[src/rtl/thor2021_pkg.sv]
// rtl/thor2021_pkg.sv - SM4 constants, S-box, engine state enum and rotate helper
package thor2021_pkg;

    typedef enum logic [2:0] {
        ST_IDLE   = 3'd0,
        ST_KEYEXP = 3'd1,
        ST_KEYED  = 3'd2,
        ST_RUN    = 3'd3,
        ST_DONE   = 3'd4
    } state_e;

    localparam logic [31:0] FK [4] = '{32'ha3b1bac6, 32'h56aa3350, 32'h677d9197, 32'hb27022dc};

    localparam logic [31:0] CK [32] = '{
        32'h00070e15, 32'h1c232a31, 32'h383f464d, 32'h545b6269,
        32'h70777e85, 32'h8c939aa1, 32'ha8afb6bd, 32'hc4cbd2d9,
        32'he0e7eef5, 32'hfc030a11, 32'h181f262d, 32'h343b4249,
        32'h50575e65, 32'h6c737a81, 32'h888f969d, 32'ha4abb2b9,
        32'hc0c7ced5, 32'hdce3eaf1, 32'hf8ff060d, 32'h141b2229,
        32'h30373e45, 32'h4c535a61, 32'h686f767d, 32'h848b9299,
        32'ha0a7aeb5, 32'hbcc3cad1, 32'hd8dfe6ed, 32'hf4fb0209,
        32'h10171e25, 32'h2c333a41, 32'h484f565d, 32'h646b7279
    };

    localparam logic [7:0] SBOX [256] = '{
        8'hd6, 8'h90, 8'he9, 8'hfe, 8'hcc, 8'he1, 8'h3d, 8'hb7, 8'h16, 8'hb6, 8'h14, 8'hc2, 8'h28, 8'hfb, 8'h2c, 8'h05,
        8'h2b, 8'h67, 8'h9a, 8'h76, 8'h2a, 8'hbe, 8'h04, 8'hc3, 8'haa, 8'h44, 8'h13, 8'h26, 8'h49, 8'h86, 8'h06, 8'h99,
        8'h9c, 8'h42, 8'h50, 8'hf4, 8'h91, 8'hef, 8'h98, 8'h7a, 8'h33, 8'h54, 8'h0b, 8'h43, 8'hed, 8'hcf, 8'hac, 8'h62,
        8'he4, 8'hb3, 8'h1c, 8'ha9, 8'hc9, 8'h08, 8'he8, 8'h95, 8'h80, 8'hdf, 8'h94, 8'hfa, 8'h75, 8'h8f, 8'h3f, 8'ha6,
        8'h47, 8'h07, 8'ha7, 8'hfc, 8'hf3, 8'h73, 8'h17, 8'hba, 8'h83, 8'h59, 8'h3c, 8'h19, 8'he6, 8'h85, 8'h4f, 8'ha8,
        8'h68, 8'h6b, 8'h81, 8'hb2, 8'h71, 8'h64, 8'hda, 8'h8b, 8'hf8, 8'heb, 8'h0f, 8'h4b, 8'h70, 8'h56, 8'h9d, 8'h35,
        8'h1e, 8'h24, 8'h0e, 8'h5e, 8'h63, 8'h58, 8'hd1, 8'ha2, 8'h25, 8'h22, 8'h7c, 8'h3b, 8'h01, 8'h21, 8'h78, 8'h87,
        8'hd4, 8'h00, 8'h46, 8'h57, 8'h9f, 8'hd3, 8'h27, 8'h52, 8'h4c, 8'h36, 8'h02, 8'he7, 8'ha0, 8'hc4, 8'hc8, 8'h9e,
        8'hea, 8'hbf, 8'h8a, 8'hd2, 8'h40, 8'hc7, 8'h38, 8'hb5, 8'ha3, 8'hf7, 8'hf2, 8'hce, 8'hf9, 8'h61, 8'h15, 8'ha1,
        8'he0, 8'hae, 8'h5d, 8'ha4, 8'h9b, 8'h34, 8'h1a, 8'h55, 8'had, 8'h93, 8'h32, 8'h30, 8'hf5, 8'h8c, 8'hb1, 8'he3,
        8'h1d, 8'hf6, 8'he2, 8'h2e, 8'h82, 8'h66, 8'hca, 8'h60, 8'hc0, 8'h29, 8'h23, 8'hab, 8'h0d, 8'h53, 8'h4e, 8'h6f,
        8'hd5, 8'hdb, 8'h37, 8'h45, 8'hde, 8'hfd, 8'h8e, 8'h2f, 8'h03, 8'hff, 8'h6a, 8'h72, 8'h6d, 8'h6c, 8'h5b, 8'h51,
        8'h8d, 8'h1b, 8'haf, 8'h92, 8'hbb, 8'hdd, 8'hbc, 8'h7f, 8'h11, 8'hd9, 8'h5c, 8'h41, 8'h1f, 8'h10, 8'h5a, 8'hd8,
        8'h0a, 8'hc1, 8'h31, 8'h88, 8'ha5, 8'hcd, 8'h7b, 8'hbd, 8'h2d, 8'h74, 8'hd0, 8'h12, 8'hb8, 8'he5, 8'hb4, 8'hb0,
        8'h89, 8'h69, 8'h97, 8'h4a, 8'h0c, 8'h96, 8'h77, 8'h7e, 8'h65, 8'hb9, 8'hf1, 8'h09, 8'hc5, 8'h6e, 8'hc6, 8'h84,
        8'h18, 8'hf0, 8'h7d, 8'hec, 8'h3a, 8'hdc, 8'h4d, 8'h20, 8'h79, 8'hee, 8'h5f, 8'h3e, 8'hd7, 8'hcb, 8'h39, 8'h48
    };

    function automatic logic [31:0] rotl32(input logic [31:0] x, input int n);
        return (x << n) | (x >> (32 - n));
    endfunction

endpackage

[src/rtl/thor2021_sm4_tfunc.sv]
// rtl/thor2021_sm4_tfunc.sv - four parallel S-boxes followed by L (data) or L' (key schedule)
module thor2021_sm4_tfunc
    import thor2021_pkg::*;
(
    input  logic [31:0] din,
    input  logic        key_mode,
    output logic [31:0] dout
);

    logic [31:0] b;

    assign b = {SBOX[din[31:24]], SBOX[din[23:16]], SBOX[din[15:8]], SBOX[din[7:0]]};

    always_comb begin
        if (key_mode) begin
            dout = b ^ rotl32(b, 13) ^ rotl32(b, 23);
        end else begin
            dout = b ^ rotl32(b, 2) ^ rotl32(b, 10) ^ rotl32(b, 18) ^ rotl32(b, 24);
        end
    end

endmodule

[src/rtl/thor2021_sm4_engine.sv]
// rtl/thor2021_sm4_engine.sv - iterative SM4 engine, one round per clock, shared T datapath
// Define SM4_DECRYPT_EN to honour in_dir_i (reverse round-key order); otherwise every block is encrypted.
module thor2021_sm4_engine
    import thor2021_pkg::*;
(
    input  logic         clk_i,
    input  logic         rst_ni,
    input  logic         key_valid_i,
    input  logic [127:0] key_i,
    output logic         key_ready_o,
    input  logic         in_valid_i,
    input  logic         in_dir_i,
    input  logic [127:0] in_data_i,
    output logic         in_ready_o,
    output logic         out_valid_o,
    output logic [127:0] out_data_o,
    input  logic         out_ready_i,
    output logic         keyed_o
);

    state_e      state, state_nxt;
    logic [4:0]  cnt;
    logic [31:0] w [4];
    logic [31:0] rk [32];
    logic [4:0]  rk_idx;
    logic [31:0] t_in, t_out, w_new;
    logic        key_xfer, blk_xfer, key_mode;

    assign key_xfer = key_valid_i && key_ready_o;
    assign blk_xfer = in_valid_i && in_ready_o;
    assign key_mode = (state == ST_KEYEXP);

`ifdef SM4_DECRYPT_EN
    logic dir_q;

    always_ff @(posedge clk_i or negedge rst_ni) begin
        if (!rst_ni) begin
            dir_q <= 1'b0;
        end else if (blk_xfer) begin
            dir_q <= in_dir_i;
        end
    end

    // 31 - cnt for a 5-bit counter is its bitwise complement
    assign rk_idx = dir_q ? ~cnt : cnt;
`else
    logic unused_dir;
    assign unused_dir = in_dir_i;
    assign rk_idx     = cnt;
`endif

    // The four words hold K during key expansion and X during a block run
    assign t_in  = w[1] ^ w[2] ^ w[3] ^ (key_mode ? CK[cnt] : rk[rk_idx]);
    assign w_new = w[0] ^ t_out;

    thor2021_sm4_tfunc u_tfunc (
        .din      (t_in),
        .key_mode (key_mode),
        .dout     (t_out)
    );

    always_ff @(posedge clk_i or negedge rst_ni) begin
        if (!rst_ni) begin
            state <= ST_IDLE;
        end else begin
            state <= state_nxt;
        end
    end

    always_comb begin
        state_nxt = state;
        case (state)
            ST_IDLE:   if (key_xfer) state_nxt = ST_KEYEXP;
            ST_KEYEXP: if (cnt == 5'd31) state_nxt = ST_KEYED;
            ST_KEYED: begin
                if (key_xfer) begin
                    state_nxt = ST_KEYEXP;
                end else if (blk_xfer) begin
                    state_nxt = ST_RUN;
                end
            end
            ST_RUN:    if (cnt == 5'd31) state_nxt = ST_DONE;
            ST_DONE:   if (out_ready_i) state_nxt = ST_KEYED;
            default:   state_nxt = ST_IDLE;
        endcase
    end

    always_comb begin
        key_ready_o = 1'b0;
        in_ready_o  = 1'b0;
        out_valid_o = 1'b0;
        keyed_o     = 1'b0;
        case (state)
            ST_IDLE:  key_ready_o = 1'b1;
            ST_KEYED: begin
                key_ready_o = 1'b1;
                in_ready_o  = !key_valid_i;
                keyed_o     = 1'b1;
            end
            ST_RUN:   keyed_o = 1'b1;
            ST_DONE: begin
                out_valid_o = 1'b1;
                keyed_o     = 1'b1;
            end
            default: ;
        endcase
    end

    always_ff @(posedge clk_i or negedge rst_ni) begin
        if (!rst_ni) begin
            cnt <= '0;
            for (int i = 0; i < 4; i++) w[i] <= '0;
        end else if (key_xfer) begin
            cnt  <= '0;
            w[0] <= key_i[127:96] ^ FK[0];
            w[1] <= key_i[95:64]  ^ FK[1];
            w[2] <= key_i[63:32]  ^ FK[2];
            w[3] <= key_i[31:0]   ^ FK[3];
        end else if (blk_xfer) begin
            cnt  <= '0;
            w[0] <= in_data_i[127:96];
            w[1] <= in_data_i[95:64];
            w[2] <= in_data_i[63:32];
            w[3] <= in_data_i[31:0];
        end else if (state == ST_KEYEXP || state == ST_RUN) begin
            cnt  <= cnt + 5'd1;
            w[0] <= w[1];
            w[1] <= w[2];
            w[2] <= w[3];
            w[3] <= w_new;
        end
    end

    always_ff @(posedge clk_i or negedge rst_ni) begin
        if (!rst_ni) begin
            for (int i = 0; i < 32; i++) rk[i] <= '0;
        end else if (state == ST_KEYEXP) begin
            rk[cnt] <= w_new;
        end
    end

    assign out_data_o = {w[3], w[2], w[1], w[0]};

endmodule

[config.mk]
export PLATFORM = asap7
export DESIGN_NAME = thor2021_sm4_engine
export DESIGN_NICKNAME = d
export VERILOG_FILES = /design/src/rtl/thor2021_pkg.sv /design/src/rtl/thor2021_sm4_tfunc.sv /design/src/rtl/thor2021_sm4_engine.sv
export SDC_FILE = /design/constraint.sdc
export NUM_CORES = 2
export LEC_CHECK = 0
export ABC_AREA = 0
export BUFFER_PORTS_ARGS = -buffer_cell BUFx4_ASAP7_75t_R
export CAP_MARGIN = 25
export CORE_ASPECT_RATIO = 1.75
export CORE_MARGIN = 1.5
export CORE_UTILIZATION = 45
export CORNER = BC
export CTS_CLUSTER_DIAMETER = 50
export DETAILED_ROUTE_END_ITERATION = 6
export SYNTH_ARGS = -nofsm -noshare
export SYNTH_HDL_FRONTEND = slang
export SYNTH_HIERARCHICAL = 1
export SYNTH_MINIMUM_KEEP_SIZE = 0
export SYNTH_SLANG_ARGS = --single-unit
export TNS_END_PERCENT = 1
[constraint.sdc]
# times in ps, capacitances in fF
create_clock -name clk_i -period 1270 [get_ports clk_i]
set_input_delay 190.5 -clock clk_i [delete_from_list [all_inputs] [get_ports clk_i]]
set_output_delay 190.5 -clock clk_i [all_outputs]
set_load 2 [all_outputs]
# Word level (Yosys, flattened, before mapping)
# Memories as Yosys holds them, arrays and structs flattened.
# Cells that the tools add are included.
dict set report op_classes {
  n_bitwise 25
  mux 35
  addsub 1
  magnitude_cmp 6
  n_eq_ne 10
  reduce_logical 10
}
# operator count
set op_table {}
lappend op_table {{1024-bit bitwise mux} 1}
lappend op_table {{128-bit two-way mux} 3}
lappend op_table {{32-bit bitwise XOR} 10}
lappend op_table {{32-bit two-way mux} 7}
lappend op_table {{32-bit binary-select mux with 5-bit select} 1}
lappend op_table {{32-bit demux with 5-bit select} 1}
lappend op_table {{8-bit two-way mux} 8}
lappend op_table {{9-bit >= comparator (second input constant)} 4}
lappend op_table {{8-bit NOT with 9-bit output} 4}
lappend op_table {{32-bit by 10-bit bitwise OR with 32-bit output} 1}
lappend op_table {{32-bit by 13-bit bitwise OR with 32-bit output} 1}
lappend op_table {{32-bit by 18-bit bitwise OR with 32-bit output} 1}
lappend op_table {{32-bit by 2-bit bitwise OR with 32-bit output} 1}
lappend op_table {{32-bit by 23-bit bitwise OR with 32-bit output} 1}
lappend op_table {{32-bit by 24-bit bitwise OR with 32-bit output} 1}
lappend op_table {{14-bit NOT} 2}
lappend op_table {{19-bit NOT} 1}
lappend op_table {{3-bit two-way mux} 6}
lappend op_table {{17-bit NOT} 1}
lappend op_table {{5-bit two-way mux} 3}
lappend op_table {{3-bit one-hot mux with 5 select lines} 1}
lappend op_table {{3-bit by 2-bit equality test with 1-bit output (second input constant)} 2}
lappend op_table {{6-bit >= comparator (second input constant)} 1}
lappend op_table {{6-bit by 1-bit < comparator with 1-bit output (second input constant)} 1}
lappend op_table {{17 further kinds} 24}
dict set report word_totals {
  wordCells 130
  regBits 1160
  rom_bits 9216
  output_inout_bits 132
  input_bits 262
  n_memories 5
}
# memory depth word_bits rd rd_ports_with_merged_regs write_ports line_no
set mem_list {}
lappend mem_list {{(no name shown)} 256 8 1 0 0 thor2021_sm4_tfunc.sv:12} ;# assign b = {SBOX[din[31:24]], SBOX[din[23:16]], SBOX[din[15:8]], SBOX[din[7:0]]};
lappend mem_list {{(no name shown)} 256 8 1 0 0 thor2021_sm4_tfunc.sv:12}
lappend mem_list {{(no name shown)} 256 8 1 0 0 thor2021_sm4_tfunc.sv:12}
lappend mem_list {{(no name shown)} 256 8 1 0 0 thor2021_sm4_tfunc.sv:12}
lappend mem_list {{(no name shown)} 32 32 1 0 0 thor2021_sm4_engine.sv:53} ;# assign t_in = w[1] ^ w[2] ^ w[3] ^ (key_mode ? CK[cnt] : rk[rk_idx]);

# Depth between registers and ports, before layout
dict set report logic_depth {
  word_depth 20
  depth_mapped 29
  mapped_depth_nobuf 21
}

# Hierarchy
# Netlist, hierarchy kept.
# module n_inst cells_per_inst seq_area_each_um2 area_each_um2
set modules_own_cells {}
lappend modules_own_cells {thor2021_sm4_engine 1 6425 439.733 912.693}
lappend modules_own_cells {thor2021_sm4_tfunc 1 2462 0.000 259.276}

# Worst setup path after synthesis
# OpenSTA, ideal clock, no wires.
dict set report synth_timing {
  kind {register -> register}
  from {register cnt[1]}
  to {register w, in the netlist out_data_o[111]}
  path_slack_ps 674.4
  required_ps 1264.6
  n_path_buf 6
  setup_ps 5.4
  path_stages_with_launch 26
  t_arrival_ps 590.2
  period_less_slack_ps 595.6
  cell_sequence {DFFASRHQNx1 -> BUFx6f -> BUFx3 -> BUFx3 -> BUFx2 -> OA211x2 -> OA33x2 -> AO21x1 -> NAND2x1 -> AO21x1 -> XNOR2x2 -> BUFx6f -> AND2x2 -> BUFx2 -> AO222x2 -> AOI21x1 -> AO221x1 -> AOI221x1 -> NAND3x1 -> AND3x1 -> OA31x2 -> XNOR2x1 -> XNOR2x2 -> AO221x1 -> OA211x2 -> AO21x1}
}
dict set report synth_via {
  word_cells_on_any_way 42
  classes_between {18 x mux; 19 x bitwise; 5 x memory}
}
# element line_no
set synth_rtl {}
lappend synth_rtl {{from (decl)} thor2021_sm4_engine.sv:22} ;# logic [4:0] cnt;
lappend synth_rtl {{from (signal assigned)} thor2021_sm4_engine.sv:126} ;# cnt <= cnt + 5'd1;
lappend synth_rtl {{5-bit NOT with 6-bit output (implied by the code) (*)} thor2021_sm4_engine.sv:53}
lappend synth_rtl {{memory 32 x 32 bit / 32-bit binary-select mux with 5-bit select (equally long branches)} n/a}
lappend synth_rtl {{32-bit two-way mux (implied by the code) (2 in a row)} thor2021_sm4_engine.sv:53}
lappend synth_rtl {{32-bit two-way mux (*)} thor2021_sm4_engine.sv:53}
lappend synth_rtl {{32-bit bitwise XOR (*)} thor2021_sm4_engine.sv:53}
lappend synth_rtl {{via t_in[20]} thor2021_sm4_engine.sv:26} ;# logic [31:0] t_in, t_out, w_new;
lappend synth_rtl {{8-bit NOT with 9-bit output (implied by the code) (*)} thor2021_sm4_tfunc.sv:12}
lappend synth_rtl {{memory 256 x 8 bit (*)} n/a}
lappend synth_rtl {{8-bit two-way mux (implied by the code) (*) (2 in a row)} thor2021_sm4_tfunc.sv:12}
lappend synth_rtl {{32-bit by 24-bit bitwise OR with 32-bit output (*)} thor2021_pkg.sv:45} ;# return (x << n) | (x >> (32 - n));
lappend synth_rtl {{32-bit bitwise XOR (*)} thor2021_sm4_tfunc.sv:18} ;# dout = b ^ rotl32(b, 2) ^ rotl32(b, 10) ^ rotl32(b, 18) ^ rotl32(b, 24);
lappend synth_rtl {{32-bit two-way mux (*)} thor2021_sm4_tfunc.sv:15} ;# if (key_mode) begin
lappend synth_rtl {{via t_out[15]} thor2021_sm4_engine.sv:26}
lappend synth_rtl {{32-bit bitwise XOR (*)} thor2021_sm4_engine.sv:54} ;# assign w_new = w[0] ^ t_out;
lappend synth_rtl {{128-bit two-way mux (*)} thor2021_sm4_engine.sv:125} ;# end else if (state == ST_KEYEXP || state == ST_RUN) begin
lappend synth_rtl {{128-bit two-way mux (*)} thor2021_sm4_engine.sv:119} ;# end else if (blk_xfer) begin
lappend synth_rtl {{128-bit two-way mux (*)} thor2021_sm4_engine.sv:113} ;# end else if (key_xfer) begin
lappend synth_rtl {{to (decl)} thor2021_sm4_engine.sv:23} ;# logic [31:0] w [4];
# The timed path passes the listed nets; every way through them passes the cells marked *. The select of a mux whose other input is x is not followed.
# A chain may end at the register's enable or synchronous reset.

# Worst setup path after layout
dict set report layout_timing {
  from {register cnt[1]}
  to {register w, in the netlist out_data_o[98]}
}
dict set report layout_via {
  word_cells_on_any_way 42
  classes_between {18 x mux; 19 x bitwise; 5 x memory}
}
# element line_no
set layout_rtl {}
lappend layout_rtl {{5-bit NOT with 6-bit output (implied by the code) (*)} thor2021_sm4_engine.sv:53}
lappend layout_rtl {{memory 32 x 32 bit / 32-bit binary-select mux with 5-bit select (equally long branches)} n/a}
lappend layout_rtl {{32-bit two-way mux (implied by the code) (2 in a row)} thor2021_sm4_engine.sv:53}
lappend layout_rtl {{32-bit two-way mux (*)} thor2021_sm4_engine.sv:53}
lappend layout_rtl {{32-bit bitwise XOR (*)} thor2021_sm4_engine.sv:53}
lappend layout_rtl {{via t_in[9]} thor2021_sm4_engine.sv:26}
lappend layout_rtl {{8-bit NOT with 9-bit output (implied by the code) (*)} thor2021_sm4_tfunc.sv:12}
lappend layout_rtl {{memory 256 x 8 bit (*)} n/a}
lappend layout_rtl {{8-bit two-way mux (implied by the code) (*) (2 in a row)} thor2021_sm4_tfunc.sv:12}
lappend layout_rtl {{32-bit by 24-bit bitwise OR with 32-bit output / 32-bit by 23-bit bitwise OR with 32-bit output (equally long branches)} thor2021_pkg.sv:45}
lappend layout_rtl {{32-bit bitwise XOR, on equally long branches} {thor2021_sm4_tfunc.sv:18, thor2021_sm4_tfunc.sv:16}}
lappend layout_rtl {{32-bit two-way mux (*)} thor2021_sm4_tfunc.sv:15}
lappend layout_rtl {{via t_out[2]} thor2021_sm4_engine.sv:26}
lappend layout_rtl {{32-bit bitwise XOR (*)} thor2021_sm4_engine.sv:54}
lappend layout_rtl {{128-bit two-way mux (*)} thor2021_sm4_engine.sv:125}
lappend layout_rtl {{128-bit two-way mux (*)} thor2021_sm4_engine.sv:119}
lappend layout_rtl {{128-bit two-way mux (*)} thor2021_sm4_engine.sv:113}
# Marked as above.

==> impl_metrics.py <==
metrics = {
    "global_route": {
        "grt.overflow.total": 0,
        "grt_pass1_vias": 77140,
        "track_usage_pct": 15.27,
        "grt_start_max_net_pins": 146,
        "grt_pass1_wl_mm": 53.90,
    },
    "yosys": {
        "synthTopCellsByArea": "DFFASRHQNx1 (38%), AO21x1 (11%), NOR2x1 (8.3%)",
        "synth_cells": 8887,
        "ys_ff_latch": 1160,
        "synth_common_cells": "AO21x1 (1447), DFFASRHQNx1 (1160), NOR2x1 (1117)",
        "synth.most_common_cell": "AO21x1",
        "synth_cell_types": 55,
        "async_flop_share_pct": 100.0,
        "ys.warnings.count": 33,
        "syn-cell-area_mm2": 0.001172,
        "synth_ff_type": "DFFASRHQNx1",
        "syn_area_per_cell_um2": 0.1319,
        "yosys.area.top_type_share_pct": 37.52,
        "yosys.area.top_type": "DFFASRHQNx1",
        "seq_area_frac_synth_pct": 37.52,
    },
    "worst_setup_path": {
        "required_ps": 1344,
        "ff2ff_path_depth": 20,
        "worstReg2RegEnd": "out_data_o[98]",
        "worstSetupPathType": "flip-flop to flip-flop",
        "end_kind": "flip-flop",
        "reg2reg_from": "cnt[1]",
        "reg2reg_setup_slack_ps": 191,
        "cp-startpoint": "cnt[1]",
        "worstPathArrival_ps": 1152,
        "cp_max_fo": 125,
        "startpoint_type": "flip-flop",
        "endpoint": "out_data_o[98]",
    },
    "floorplan": {
        "ios": 394,
        "die_x_um": 41.58,
        "num_rows": 249,
        "core_mm2": 0.002592,
        "dieArea_mm2": 0.002932,
        "die_h_um": 70.51,
        "start_util_pct": 45.21,
    },
    "placed_design": {
        "portBuffers": 392,
        "place.gp.congestion": 0.6498,
        "postPlaceCellArea_mm2": 0.001218,
        "dp.final_hpwl_mm": 25.97,
    },
    "finish": {
        "antenna-diode-count": 0,
        "fin_area_mm2": 0.001247,
        "syn_to_final_growth_pct": 6.398,
        "layout-drive-gt1-share_pct": 24.62,
        "fillCellCount": 13250,
        "utilization_pct": 48.11,
        "final_net_count": 9965,
    },
    "detailed_routing": {
        "viasPerCell": 8.951,
        "wl_per_cell_um": 3.775,
        "firstDrtPassIters": 6,
        "post-route-drc-count": 0,
        "ant_nets": 0,
        "via_count": 92760,
        "first_iter_violations": 2833,
        "routed_wl_mm": 39.12,
    },
    "status": {
        "violations": "max-slew violations",
        "status": "finished, violations left",
    },
    "sta": {
        "finalSetupTns_ps": 0,
        "finalSetupViolCount": 0,
        "worst_slew_pin_slew_ps": 401.7,
        "max_freq_ghz": 0.9272,
        "slew_violations": 93,
        "min_period_ps": 1079,
        "clock_skew_ps": 15.35,
        "hold_violations": 0,
        "period_share_pct": 84.92,
        "grt_setup_unrepaired": "false",
        "relSlewSlack_pct": -25.55,
    },
    "clock_network": {
        "cts_hold_buf": 0,
        "post_cts_resized": 0,
        "htreeDepth": 2,
        "clk_pin_slew_ps": 18,
        "clock-sinks": 1160,
        "clock_latency_ps": 86,
        "cts_made_buffers": 51,
        "postCtsSetupRepairBufs": 0,
        "clockRootBuffer": "BUFx16f",
        "clockBufferDepth": 3,
        "cts_tree": "built",
    },
    "worst_hold_path": {
        "whs_path_depth": 2,
        "hold_class": "flip-flop to flip-flop",
    },
    "flow_run": {
        "drv_cap": 0,
    },
}
## layout make-up
type / instances / area, um2 / share of cell area, %
Clock buffer: 75 / 26.36 / 2.114
Clock inverter: 15 / 1.225 / 0.09822
Inverter: 743 / 32.88 / 2.637
Multi-Input combinational cell: 6061 / 623.0 / 49.97
Sequential cell: 1160 / 439.7 / 35.26
Tap cell: 623 / 18.17 / 1.457
Tie cell: 1160 / 50.74 / 4.069
Timing Repair Buffer: 526 / 54.81 / 4.395
## worst max-delay path: stages (launching register included)
cell         delay [ps]
DFFASRHQNx1         111
BUFx6f               49
OA211x2              65
OR3x1                23
AO33x2               32
OR3x1                29
XNOR2x2              66
INVx2                96
NAND2x1              59
AOI21x1              12
OR4x1                26
AND4x1               17
AOI221x1             48
XOR2x2               44
XNOR2x1              15
AO21x1               17
XNOR2x1              19
XNOR2x2              58
AO21x1               28
OA211x2              25
AO21x1               18
## cells in the final DEF, fill, tap and decap left out, types with 27 or more instances in the layout
| cell type | instances |
|---|---|
| AO221x1 | 135 |
| AND2x2 | 220 |
| BUFx4 | 391 |
| OR4x1 | 89 |
| OAI21x1 | 157 |
| AND3x1 | 156 |
| XNOR2x2 | 180 |
| BUFx3 | 103 |
| OA211x2 | 550 |
| OR2x2 | 145 |
| OR3x1 | 164 |
| DFFASRHQNx1 | 1160 |
| NAND2x1 | 603 |
| TIEHIx1 | 1160 |
| AND4x1 | 34 |
| AOI211x1 | 27 |
| INVx1 | 724 |
| AO21x1 | 1447 |
| BUFx24 | 48 |
| XOR2x2 | 43 |
| AO222x2 | 128 |
| OA21x2 | 368 |
| XNOR2x1 | 56 |
| NOR2x1 | 1117 |
| AOI21x1 | 102 |
| AO32x1 | 89 |
## flip-flops by register name (all words and copies together) (netlist names)
signal	count
state	3
rk	1024
out_data_o	128
cnt	5
## kinds of logic (layout without fill, tap and decap cells)
logic type / Yosys count / after routing / share of synthesized area (%)
AOI/OAI and AO/OA: 3165 / 3165 / 29.28
xor gates and xnor gates: 284 / 284 / 3.980
adders and majority gates: 4 / 4 / 0.04479
buffers and inverters: 1665 / 1359 / 9.329
DFF: 1160 / 1160 / 37.52
other: 1 / 1160 / 0.003732
and+or+nand+nor: 2608 / 2608 / 19.84
## through the flow
step,worst slack [ps],cells,hold slack (ps)
5_1_grt,227.9,10360,52.33
6_report,191.5,10360,51.78
4_1_cts,282.8,10360,50.73
3_3_place_gp,283.9,10270,51.53
2_1_floorplan,674.4,10050,49.56
3_5_place_dp,288.0,10270,51.41
## worst min-delay path by stage
stage                                from              to  slack [ps]
after floorplan                   rk[664]         rk[664]          50
after global placement             rk[44]          rk[44]          52
after detailed placement           rk[45]          rk[45]          51
after CTS                 out_data_o[122]  out_data_o[90]          51
after global routing              rk[667]         rk[667]          52
final                     out_data_o[122]  out_data_o[90]          52
## routing by layer
| metal | up-vias | GRT usage [%] | wire length, um |
|---|---|---|---|
| M1 | 30970 | - | - |
| M2 | 53210 | 31.35 | 11770 |
| M3 | 7826 | 34.58 | 20840 |
| M4 | 721 | 4.207 | 5010 |
| M5 | 22 | 3.506 | 1400 |
| M6 | 12 | 0.02760 | 16 |
| M7 | - | 0.2863 | 86 |
Power is not shown: default switching activity piles up to over one toggle a cycle in this logic, so the estimate is an artifact.
